==> config.mk <==
export PLATFORM = asap7
export DESIGN_NAME = ula_bus_reader_flat
export DESIGN_NICKNAME = d
export VERILOG_FILES = /design/src/rtl/ula_bus_reader_if.sv /design/src/rtl/ula_bus_reader.sv /design/src/flat_wrapper.sv
export SDC_FILE = /design/constraint.sdc
export NUM_CORES = 1
export LEC_CHECK = 0
export BUFFER_PORTS_ARGS = -buffer_cell BUFx4_ASAP7_75t_R
export CAP_MARGIN = 25
export CELL_PAD_IN_SITES_DETAIL_PLACEMENT = 1
export CELL_PAD_IN_SITES_GLOBAL_PLACEMENT = 1
export CORE_ASPECT_RATIO = 0.75
export CORE_MARGIN = 2.5
export CORE_UTILIZATION = 40
export CORNER = BC
export CTS_CLUSTER_SIZE = 25
export DETAILED_ROUTE_END_ITERATION = 8
export PLACE_DENSITY_LB_ADDON = 0.12
export SLEW_MARGIN = 20
export SYNTH_ARGS = -nofsm -noshare
export SYNTH_HDL_FRONTEND = slang
export SYNTH_HIERARCHICAL = 1
export SYNTH_MINIMUM_KEEP_SIZE = 0
export SYNTH_SLANG_ARGS = --single-unit
export TNS_END_PERCENT = 10
==> constraint.sdc <==
# times in ps, capacitances in fF
create_clock -name clk -period 170 [get_ports clk]
set_input_delay 42.5 -clock clk [delete_from_list [all_inputs] [get_ports clk]]
set_output_delay 42.5 -clock clk [all_outputs]
set_load 1 [all_outputs]
==> src/rtl/ula_bus_reader_if.sv <==
// Handshake and bus bundle between the ULA control path, the result-bus reader
// and the bank of tri-state drivers it owns.
interface ula_bus_reader_if #(
    parameter int WIDTH = 9,
    parameter int NSRC  = 4,
    parameter int SELW  = (NSRC > 1) ? $clog2(NSRC) : 1
);
    logic             req_valid;
    logic [SELW-1:0]  req_sel;
    logic             req_ready;
    logic [NSRC-1:0]  en;
    logic [WIDTH-1:0] bus;
    logic             res_valid;
    logic             res_ready;
    logic [WIDTH-2:0] res_data;
    logic             res_carry;
    logic             res_zero;
    logic             res_err;

    modport master (
        input  req_valid, req_sel, bus, res_ready,
        output req_ready, en, res_valid, res_data, res_carry, res_zero, res_err
    );

    modport slave (
        output req_valid, req_sel, res_ready,
        input  req_ready, en, bus, res_valid, res_data, res_carry, res_zero, res_err
    );
endinterface

==> src/rtl/ula_bus_reader.sv <==
// Sequencing reader for the ULA's shared tri-state result bus: turnaround,
// single-driver enable, settle wait, capture, then valid/ready hold.
module ula_bus_reader_chk #(
    parameter int NSRC = 4
) (
    input logic            clk,
    input logic            rst,
    input logic [NSRC-1:0] en,
    input logic            res_valid,
    input logic            req_ready
);
    // Drivers must never overlap, and nothing drives while a result is held.
    a_en_onehot0: assert property (@(posedge clk) disable iff (rst) $onehot0(en));
    a_hold_quiet: assert property (@(posedge clk) disable iff (rst)
                                   res_valid |-> (en == '0) && !req_ready);
endmodule

module ula_bus_reader #(
    parameter int WIDTH  = 9,
    parameter int NSRC   = 4,
    parameter int SETTLE = 1,
    parameter int SELW   = (NSRC > 1) ? $clog2(NSRC) : 1
) (
    input logic               clk,
    input logic               rst,
    ula_bus_reader_if.master  bus_if
);
    localparam int CNTW = (SETTLE > 1) ? $clog2(SETTLE) : 1;

    typedef enum logic [1:0] {
        ST_IDLE  = 2'd0,
        ST_TURN  = 2'd1,
        ST_DRIVE = 2'd2,
        ST_HOLD  = 2'd3
    } state_t;

    state_t           state_q, state_d;
    logic [SELW-1:0]  sel_q, sel_d;
    logic [CNTW-1:0]  cnt_q, cnt_d;
    logic [NSRC-1:0]  en_q, en_d;
    logic             ready_q, ready_d;
    logic             res_valid_q, res_valid_d;
    logic [WIDTH-2:0] res_data_q, res_data_d;
    logic             res_carry_q, res_carry_d;
    logic             res_zero_q, res_zero_d;
    logic             res_err_q, res_err_d;
    logic             accept_s;
    logic             sel_bad_s;

    function automatic logic [NSRC-1:0] sel_onehot(input logic [SELW-1:0] sel);
        logic [NSRC-1:0] oh;
        oh = '0;
        for (int i = 0; i < NSRC; i++) begin
            oh[i] = (sel == SELW'(i));
        end
        return oh;
    endfunction

    function automatic logic data_is_zero(input logic [WIDTH-2:0] data);
        return ~|data;
    endfunction

    assign accept_s  = bus_if.req_valid && ready_q;
    assign sel_bad_s = ({1'b0, bus_if.req_sel} >= (SELW + 1)'(NSRC));

    // Next-state and registered-output decode; en is derived from the next
    // state so it changes only on a clock edge and is one-hot by construction.
    always_comb begin
        state_d     = state_q;
        sel_d       = sel_q;
        cnt_d       = cnt_q;
        res_data_d  = res_data_q;
        res_carry_d = res_carry_q;
        res_zero_d  = res_zero_q;
        res_err_d   = res_err_q;

        case (state_q)
            ST_IDLE: begin
                if (accept_s) begin
                    if (sel_bad_s) begin
                        state_d     = ST_HOLD;
                        res_err_d   = 1'b1;
                        res_data_d  = '0;
                        res_carry_d = 1'b0;
                        res_zero_d  = 1'b0;
                    end else begin
                        state_d = ST_TURN;
                        sel_d   = bus_if.req_sel;
                    end
                end else begin
                    state_d = ST_IDLE;
                end
            end
            ST_TURN: begin
                state_d = ST_DRIVE;
                cnt_d   = CNTW'(SETTLE - 1);
            end
            ST_DRIVE: begin
                if (cnt_q == '0) begin
                    state_d     = ST_HOLD;
                    res_data_d  = bus_if.bus[WIDTH-2:0];
                    res_carry_d = bus_if.bus[WIDTH-1];
                    res_zero_d  = data_is_zero(bus_if.bus[WIDTH-2:0]);
                    res_err_d   = 1'b0;
                end else begin
                    cnt_d = cnt_q - CNTW'(1);
                end
            end
            ST_HOLD: begin
                if (bus_if.res_ready) begin
                    state_d = ST_IDLE;
                end else begin
                    state_d = ST_HOLD;
                end
            end
            default: begin
                state_d = ST_IDLE;
            end
        endcase

        if (state_d == ST_DRIVE) begin
            en_d = sel_onehot(sel_d);
        end else begin
            en_d = '0;
        end
        ready_d     = (state_d == ST_IDLE);
        res_valid_d = (state_d == ST_HOLD);
    end

    // State and output registers; reset forces enables off immediately.
    always_ff @(posedge clk or posedge rst) begin
        if (rst) begin
            state_q     <= ST_IDLE;
            sel_q       <= '0;
            cnt_q       <= '0;
            en_q        <= '0;
            ready_q     <= 1'b0;
            res_valid_q <= 1'b0;
            res_data_q  <= '0;
            res_carry_q <= 1'b0;
            res_zero_q  <= 1'b0;
            res_err_q   <= 1'b0;
        end else begin
            state_q     <= state_d;
            sel_q       <= sel_d;
            cnt_q       <= cnt_d;
            en_q        <= en_d;
            ready_q     <= ready_d;
            res_valid_q <= res_valid_d;
            res_data_q  <= res_data_d;
            res_carry_q <= res_carry_d;
            res_zero_q  <= res_zero_d;
            res_err_q   <= res_err_d;
        end
    end

    assign bus_if.req_ready = ready_q;
    assign bus_if.en        = en_q;
    assign bus_if.res_valid = res_valid_q;
    assign bus_if.res_data  = res_data_q;
    assign bus_if.res_carry = res_carry_q;
    assign bus_if.res_zero  = res_zero_q;
    assign bus_if.res_err   = res_err_q;

    ula_bus_reader_chk #(.NSRC(NSRC)) u_chk (
        .clk       (clk),
        .rst       (rst),
        .en        (en_q),
        .res_valid (res_valid_q),
        .req_ready (ready_q)
    );
endmodule

==> src/flat_wrapper.sv <==
// flat-port wrapper written by rule: the top's interface ports become plain ports
module ula_bus_reader_flat 
#(
    parameter int WIDTH  = 9,
    parameter int NSRC   = 4,
    parameter int SETTLE = 1,
    parameter int SELW   = (NSRC > 1) ? $clog2(NSRC) : 1
)
  (clk, rst, bus_if_req_valid, bus_if_req_sel, bus_if_bus, bus_if_res_ready, bus_if_req_ready, bus_if_en, bus_if_res_valid, bus_if_res_data, bus_if_res_carry, bus_if_res_zero, bus_if_res_err);
  ula_bus_reader_if #(.WIDTH(WIDTH), .NSRC(NSRC), .SELW(SELW)) bus_if_i ();
  input logic clk;
  input logic rst;
  input wire logic [$bits(bus_if_i.req_valid)-1:0] bus_if_req_valid;
  input wire logic [$bits(bus_if_i.req_sel)-1:0] bus_if_req_sel;
  input wire logic [$bits(bus_if_i.bus)-1:0] bus_if_bus;
  input wire logic [$bits(bus_if_i.res_ready)-1:0] bus_if_res_ready;
  output wire logic [$bits(bus_if_i.req_ready)-1:0] bus_if_req_ready;
  output wire logic [$bits(bus_if_i.en)-1:0] bus_if_en;
  output wire logic [$bits(bus_if_i.res_valid)-1:0] bus_if_res_valid;
  output wire logic [$bits(bus_if_i.res_data)-1:0] bus_if_res_data;
  output wire logic [$bits(bus_if_i.res_carry)-1:0] bus_if_res_carry;
  output wire logic [$bits(bus_if_i.res_zero)-1:0] bus_if_res_zero;
  output wire logic [$bits(bus_if_i.res_err)-1:0] bus_if_res_err;
  assign bus_if_i.req_valid = bus_if_req_valid;
  assign bus_if_i.req_sel = bus_if_req_sel;
  assign bus_if_i.bus = bus_if_bus;
  assign bus_if_i.res_ready = bus_if_res_ready;
  assign bus_if_req_ready = bus_if_i.req_ready;
  assign bus_if_en = bus_if_i.en;
  assign bus_if_res_valid = bus_if_i.res_valid;
  assign bus_if_res_data = bus_if_i.res_data;
  assign bus_if_res_carry = bus_if_i.res_carry;
  assign bus_if_res_zero = bus_if_i.res_zero;
  assign bus_if_res_err = bus_if_i.res_err;
  ula_bus_reader #(.WIDTH(WIDTH), .NSRC(NSRC), .SETTLE(SETTLE), .SELW(SELW)) u_core (.clk(clk), .rst(rst), .bus_if(bus_if_i));
endmodule
# Word level (Yosys, flattened, before mapping)
# Cells that the tools add are included.
# Widths: inputs -> output; s select.
[word_totals] register_bits=21 out_inout_bits=17 elab_cells=36
[classes] addsub=1 n_eq_ne=8 muxes=9 bitwise_logic=1 reduce_logical=8
[ops] op="$eq 2x2->1 const B" count=6
[ops] op="$mux 2" count=4
[ops] op="$pmux 2 s4" count=1
[ops] op="$reduce_or 8->1" count=1
[ops] op="$logic_not 2->1" count=3
[ops] op="$eq 2x1->1 const B" count=2
[ops] op="$mux 4" count=1
[ops] op="$mux 1" count=2
[ops] op="$pmux 1 s2" count=1
[ops] op="$reduce_and 2->1" count=1
[ops] op="$reduce_bool 2->1" count=1
[ops] op="$logic_and 1x1->1" count=1
[ops] op="$logic_not 1->1" count=1
[ops] op="$not 1->1" count=1
[ops] op="$sub 1x1->1 const B" count=1

# Longest topological paths before layout
# Gate-level depths: netlist of the first run.
[logic_depth] depth_word=5 depth_mapped=4

# Least setup slack after synthesis of the first run
# No wires, ideal clock.
[synth_timing] path_type="flip-flop to flip-flop" start="reg u_core.state_q[0]" end="reg u_core.ready_q (netlist: u_core/bus_if.req_ready)" setup_ps=14.7 t_arrival_ps=119.4 path_slack_ps=35.9 path_stages_with_launch=5 path_buffers=1 synth_period_minus_slack_ps=134.1 cell_sequence="DFFASRHQNx1 INVx4 BUFx12f OA21x2 OA22x2"
[synth_via] elab_chain_cells=3 word_cells_on_any_way=7 cone_classes="eq/ne: 3; mux: 2; reduce/logical: 2"
[synth_rtl] item="start, declared" line="ula_bus_reader.sv:37" rtl="state_t state_q, state_d;"
[synth_rtl] item="start signal, assigned" line="ula_bus_reader.sv:144" rtl="state_q <= state_d;"
[synth_rtl] item="$eq 2x2->1, or another cell as far along" line="ula_bus_reader.sv:77" rtl="case (state_q)"
[synth_rtl] item="$pmux 2 s4 *" line="ula_bus_reader.sv:77"
[synth_rtl] item="$logic_not 2->1 *" line="ula_bus_reader.sv:126" rtl="ready_d = (state_d == ST_IDLE);"
[synth_rtl] item="named net u_core.ready_d" line="ula_bus_reader.sv:41" rtl="logic ready_q, ready_d;"
[synth_rtl] item="end signal, assigned" line="ula_bus_reader.sv:148" rtl="ready_q <= ready_d;"
[synth_rtl] item="end, declared" line="ula_bus_reader.sv:41"
# The timed path passes the listed nets; every way through them passes the cells marked *.
# A chain may end at the register's enable or synchronous reset.

# Final worst setup path of the first run
[layout_timing] start="reg u_core.ready_q (netlist: u_core/bus_if.req_ready)" end="out bus_if_req_ready"
[layout_rtl] item="end, declared" line="flat_wrapper.sv:17" rtl="output wire logic [$bits(bus_if_i.req_ready)-1:0] bus_if_req_ready;"
# No word-level cell between the ends.

==> results_dict.tcl, run 1 <==
set metrics [dict create \
    hp-class "in -> reg" \
    drive_above_1_share_pct 39.1 \
    netlist_top_cells_count "INVx1, DFFASRHQNx1, OA21x2" \
    worst_slew_pin_slew_ps 121 \
    placed_cells 168 \
    ctsLongestPathBuffers 2 \
    pre_cts_slack_ps 33.2 \
    io_pins 32 \
    yosysSeqAreaShare_pct 56.4 \
    syn_inst 88 \
    postCtsSetupRepairBufs 0 \
    grt_pass1_vias 934 \
    cts.clk_slew.worst_paths_ps 27 \
    die_w_um 11.7 \
    ys_ff_latch 20 \
    ir_drop_v 0.00835 \
    grt_max_degree 21 \
    fin_hold_ws_ps 15.9 \
    ys_top_cells_by_area "DFFASRHQNx1, OA21x2, INVx1" \
    dr.pass1.iters 2 \
    dr.first_iter.drc_count 18 \
    synth_area_leader_cell "DFFASRHQNx1" \
    dieArea_um2 117 \
    cts_made_buffers 3 \
    die_height_um 10.0 \
    root_buffer "BUFx2" \
    final-seq-area_um2 7.58 \
    post_cts_resize_count 0 \
    yosysUniqueCellTypes 21 \
    cts_tree "built" \
    clk_latency_ps 35 \
    grt_pass1_wl_um 471 \
    crit_arrival_ps 117 \
    core_area_um2 30.5 \
    htreeDepth 1 \
    final_cells 172 \
    start_kind "flop" \
    synth.most_common_cell "INVx1" \
    antenna_left 0 \
    finalClockSkew_ps 3.30 \
    drc 0 \
    synth_warnings 33 \
    powerDensity_nw_per_um2 46100 \
    cts-hold-fix-buffers 0 \
    multi_input_area_um2 3.97 \
    io_buffer_count 30 \
    vias 909 \
    place.gp.congestion 0.514 \
    synth_area_um2 13.4 \
    synth_top_area_share_pct 56.4 \
    hpwl_um 253 \
    synth_flop_cell "DFFASRHQNx1" \
    final_nets 154 \
    avgSynthCellArea_um2 0.153 \
    wl_per_cell_um 1.74 \
    path_class "reg -> out" \
    finalCritPeriodShare_pct 93.9 \
    hold_viol_final 0 \
    n_antenna_cell 0 \
    period_minus_slack_ps 160 \
    worst_slack_ps 10.3 \
    status "completed" \
    maxCapViolCount 0 \
    setup-violations-final 0 \
    crit_fanout 3 \
    p_leak_nw 8.45 \
    wirelength_um 299 \
    crit_required_ps 128 \
    tns_ps 0 \
    slew_violations 0 \
    slew_headroom_pct 62.2 \
    fillers 218 \
    fmax_mhz 6260 \
    async_flop_share_pct 100 \
    viasPerCell 5.28 \
    end_kind "output port" \
    initial_core_util_pct 44.1 \
    grt_remaining_overflow 0 \
    rsz0062_at_grt "false" \
    cts.sinks 20 \
    syn_to_final_growth_pct 33.6 \
    grtUsageTotal_pct 3.22 \
    num_rows 17 \
]
==> logic make-up after synthesis <==
| kind of cell | after synthesis | synth area share [%] |
|---|---|---|
| buffers and inverters | 27 | 13.4 |
| and+or+nand+nor | 23 | 16.8 |
| DFF | 20 | 56.4 |
| AOI/OAI and AO/OA | 16 | 12.7 |
| other | 2 | 0.651 |
==> cells in the final DEF (no fill, tap or decap), types with 3 or more instances in the layout <==
master        n
OA21x2       11
OR4x1         5
BUFx2         3
DFFASRHQNx1  20
BUFx4        30
TIEHIx1      20
OR3x1         9
AND3x1        3
INVx1        21
==> worst paths after layout <==
| check | from | end | slack (ps) | cells past startpoint |
|---|---|---|---|---|
| max | u_core/bus_if.req_ready$_DFF_PP0_ | bus_if_req_ready | 10 | 2 |
| min | bus_if_res_ready | u_core/bus_if.res_valid$_DFF_PP0_ | 16 | 2 |
| max reg2reg | u_core/state_q[1]$_DFF_PP0_ | u_core/bus_if.req_ready$_DFF_PP0_ | 31 | 3 |
| min reg2reg | u_core/bus_if.res_zero$_DFFE_PP0P_ | u_core/bus_if.res_zero$_DFFE_PP0P_ | 41 | 1 |
| max in group asynchronous | rst | u_core/bus_if.req_ready$_DFF_PP0_ | 110 | 2 |
| min in group asynchronous | rst | u_core/bus_if.res_data[5]$_DFFE_PP0P_ | 37 | 2 |
==> per-layer routing <==
layer | routed length [µm] | global-route usage, % | up-vias
M1 | - | - | 358
M2 | 110 | 6.21 | 474
M3 | 130 | 5.80 | 48
M4 | 32 | 2.32 | 29
M5 | 25 | 1.59 | 0
M6 | 0 | 0 | 0
M7 | 0 | 0 | -
==> cell type report <==
cell class	instances	area share, %
clock buffer	3	1.22
clock inverter	1	0.406
inverter	23	5.93
multi-input combinational	39	22.1
sequential	20	42.2
tap	34	5.52
tie	21	5.11
timing repair buffer	31	17.5
==> stage by stage <==
step	instance area, µm²	power, mW	util, %
after detailed placement	17.7	0.757	58.0
after floorplan	14.3	0.661	-
after global placement	17.7	0.751	58.0
final	18.0	0.828	58.9
after CTS	18.0	0.840	58.9
after global routing	18.0	0.866	58.9
==> sequential cells by signal (all words and copies together) (netlist names) <==
register / cells
u_core/bus_if.res_zero: 1
u_core/bus_if.res_carry: 1
u_core/bus_if.req_ready: 1
u_core/bus_if.res_valid: 1
u_core/sel_q: 2
u_core/state_q: 2
u_core/bus_if.en: 4
u_core/bus_if.res_data: 8
==> critical path: stages, from the launching register on <==
cell	delay, ps
DFFASRHQNx1	49
INVx1	14
BUFx4	20
==> where the power goes <==
| group | switching, mW | internal [mW] | leakage (nW) |
|---|---|---|---|
| combinational | 0.182 | 0.238 | 5.97 |
| sequential | 0.0465 | 0.277 | 2.31 |
| clock | 0.0568 | 0.0273 | 0.179 |
Note: power is estimated with default switching activity, not from simulation.
==> inputs of run 2 (changes only) <==
==> constraint.sdc (replaced) <==
# times in ps, capacitances in fF
create_clock -name clk -period 170 [get_ports clk]
set_input_delay 51 -clock clk [delete_from_list [all_inputs] [get_ports clk]]
set_output_delay 51 -clock clk [all_outputs]
set_load 1 [all_outputs]
==> results_dict.tcl, run 2 (synthesized netlist as in run 1, its figures left out) <==
set metrics [dict create \
    status "completed" \
    end_kind "output port" \
    cts.clk_slew.worst_paths_ps 25 \
    drive_above_1_share_pct 40.0 \
    crit_fanout 2 \
    antenna_left 0 \
    core_area_um2 30.5 \
    wirelength_um 310 \
    place_area_um2 17.8 \
    n_antenna_cell 0 \
    ctsLongestPathBuffers 2 \
    dr.first_iter.drc_count 9 \
    place.gp.congestion 0.514 \
    cts_made_buffers 3 \
    cts_tree "built" \
    setup-violations-final 0 \
    worst_slack_ps 5.34 \
    finalClockSkew_ps 2.37 \
    pre_cts_slack_ps 24.1 \
    crit_required_ps 119 \
    finalCritPeriodShare_pct 96.9 \
    tns_ps 0 \
    fin_area_um2 18.3 \
    io_buffer_count 30 \
    drc 0 \
    grt_pass1_wl_um 475 \
    largest_reg_flops 8 \
    die_w_um 11.7 \
    num_rows 17 \
    grt_remaining_overflow 0 \
    p_total_mw 0.858 \
    vias 938 \
    root_buffer "BUFx2" \
    p_leak_nw 8.70 \
    initial_core_util_pct 44.1 \
    hp-class "in -> reg" \
    maxCapViolCount 0 \
    slew_violations 0 \
    dieArea_um2 117 \
    period_minus_slack_ps 165 \
    final_cells 174 \
    final-seq-area_um2 7.58 \
    htreeDepth 1 \
    start_kind "flop" \
    syn_to_final_growth_pct 35.8 \
    dr.pass1.iters 2 \
    hpwl_um 255 \
    die_height_um 10.0 \
    powerDensity_nw_per_um2 47000 \
    hold_viol_final 0 \
    grt_pass1_vias 910 \
    wl_per_cell_um 1.78 \
    layout_commonest_cell "BUFx4" \
    layout_common_cells "BUFx4, INVx1, DFFASRHQNx1, TIEHIx1, OA21x2" \
    viasPerCell 5.39 \
    fillers 223 \
    rsz0062_at_grt "false" \
    slew_headroom_pct 84.4 \
    clk_latency_ps 34 \
    path_class "reg -> out" \
    fin_hold_ws_ps 25.9 \
    fin_util_pct 59.9 \
    grtUsageTotal_pct 3.28 \
    cts-hold-fix-buffers 0 \
    worst_slew_pin_slew_ps 49.8 \
    cts.sinks 20 \
    final_nets 156 \
    placed_cells 169 \
    io_pins 32 \
    grt_max_degree 21 \
    crit_arrival_ps 114 \
    ir_drop_v 0.00770 \
    multi_input_area_um2 3.97 \
    fmax_mhz 6070 \
]
[run 2: cell types whose count changed in the layout (fill, tap and decap cells not counted), sizes merged]
cell,change
BUF,+3
INV,-1
[run 2: path summary, 6_finish.rpt]
check / start / end / slack, ps / cells after the start
hold / removal: bus_if_res_ready / u_core/bus_if.res_valid$_DFF_PP0_ / 26 / 2
hold reg to reg: u_core/bus_if.res_zero$_DFFE_PP0P_ / u_core/bus_if.res_zero$_DFFE_PP0P_ / 41 / 1
setup / recovery: u_core/bus_if.res_zero$_DFFE_PP0P_ / bus_if_res_zero / 5 / 2
min in group asynchronous: rst / u_core/bus_if.en[0]$_DFF_PP0_ / 39 / 3
max in group asynchronous: rst / u_core/sel_q[0]$_DFF_PP0_ / 118 / 3
setup reg to reg: u_core/state_q[1]$_DFF_PP0_ / u_core/bus_if.req_ready$_DFF_PP0_ / 33 / 3
[run 2: report_power, final]
group / internal [mW] / total, mW / switching, mW
Clock: 0.0504 / 0.104 / 0.0533
Sequential: 0.277 / 0.324 / 0.0469
Combinational: 0.245 / 0.431 / 0.186
[run 2: critical path, stage by stage (launching register included)]
cell	delay [ps]
DFFASRHQNx1	51
INVx1	10
BUFx4	19
[run 2: cell type report]
type                    instances  area share [%]
clock buffers                   4            2.16
inverters                      23            5.83
multi-input cells              39            21.7
flip-flops and latches         20            41.5
well taps                      34            5.43
tie cells                      21            5.03
repair buffers                 33            18.3
[run 2: what timing repair did]
item                       CTS  global route
setup endpoints to repair    0             1
resized for setup            0             1
setup buffers                0             1
[run 2: metal layers]
metal / part of all wire [%] / wire length, µm / global-route usage (%) / up-vias
M2: 34 / 106 / 6.25 / 495
M4: 13 / 39 / 2.18 / 27
M5: 8.1 / 25 / 1.94 / 0
M6: 0 / 0 / 0 / 0
M3: 45 / 139 / 5.91 / 54
M1: - / - / - / 362
M7: 0 / 0 / 0 / -
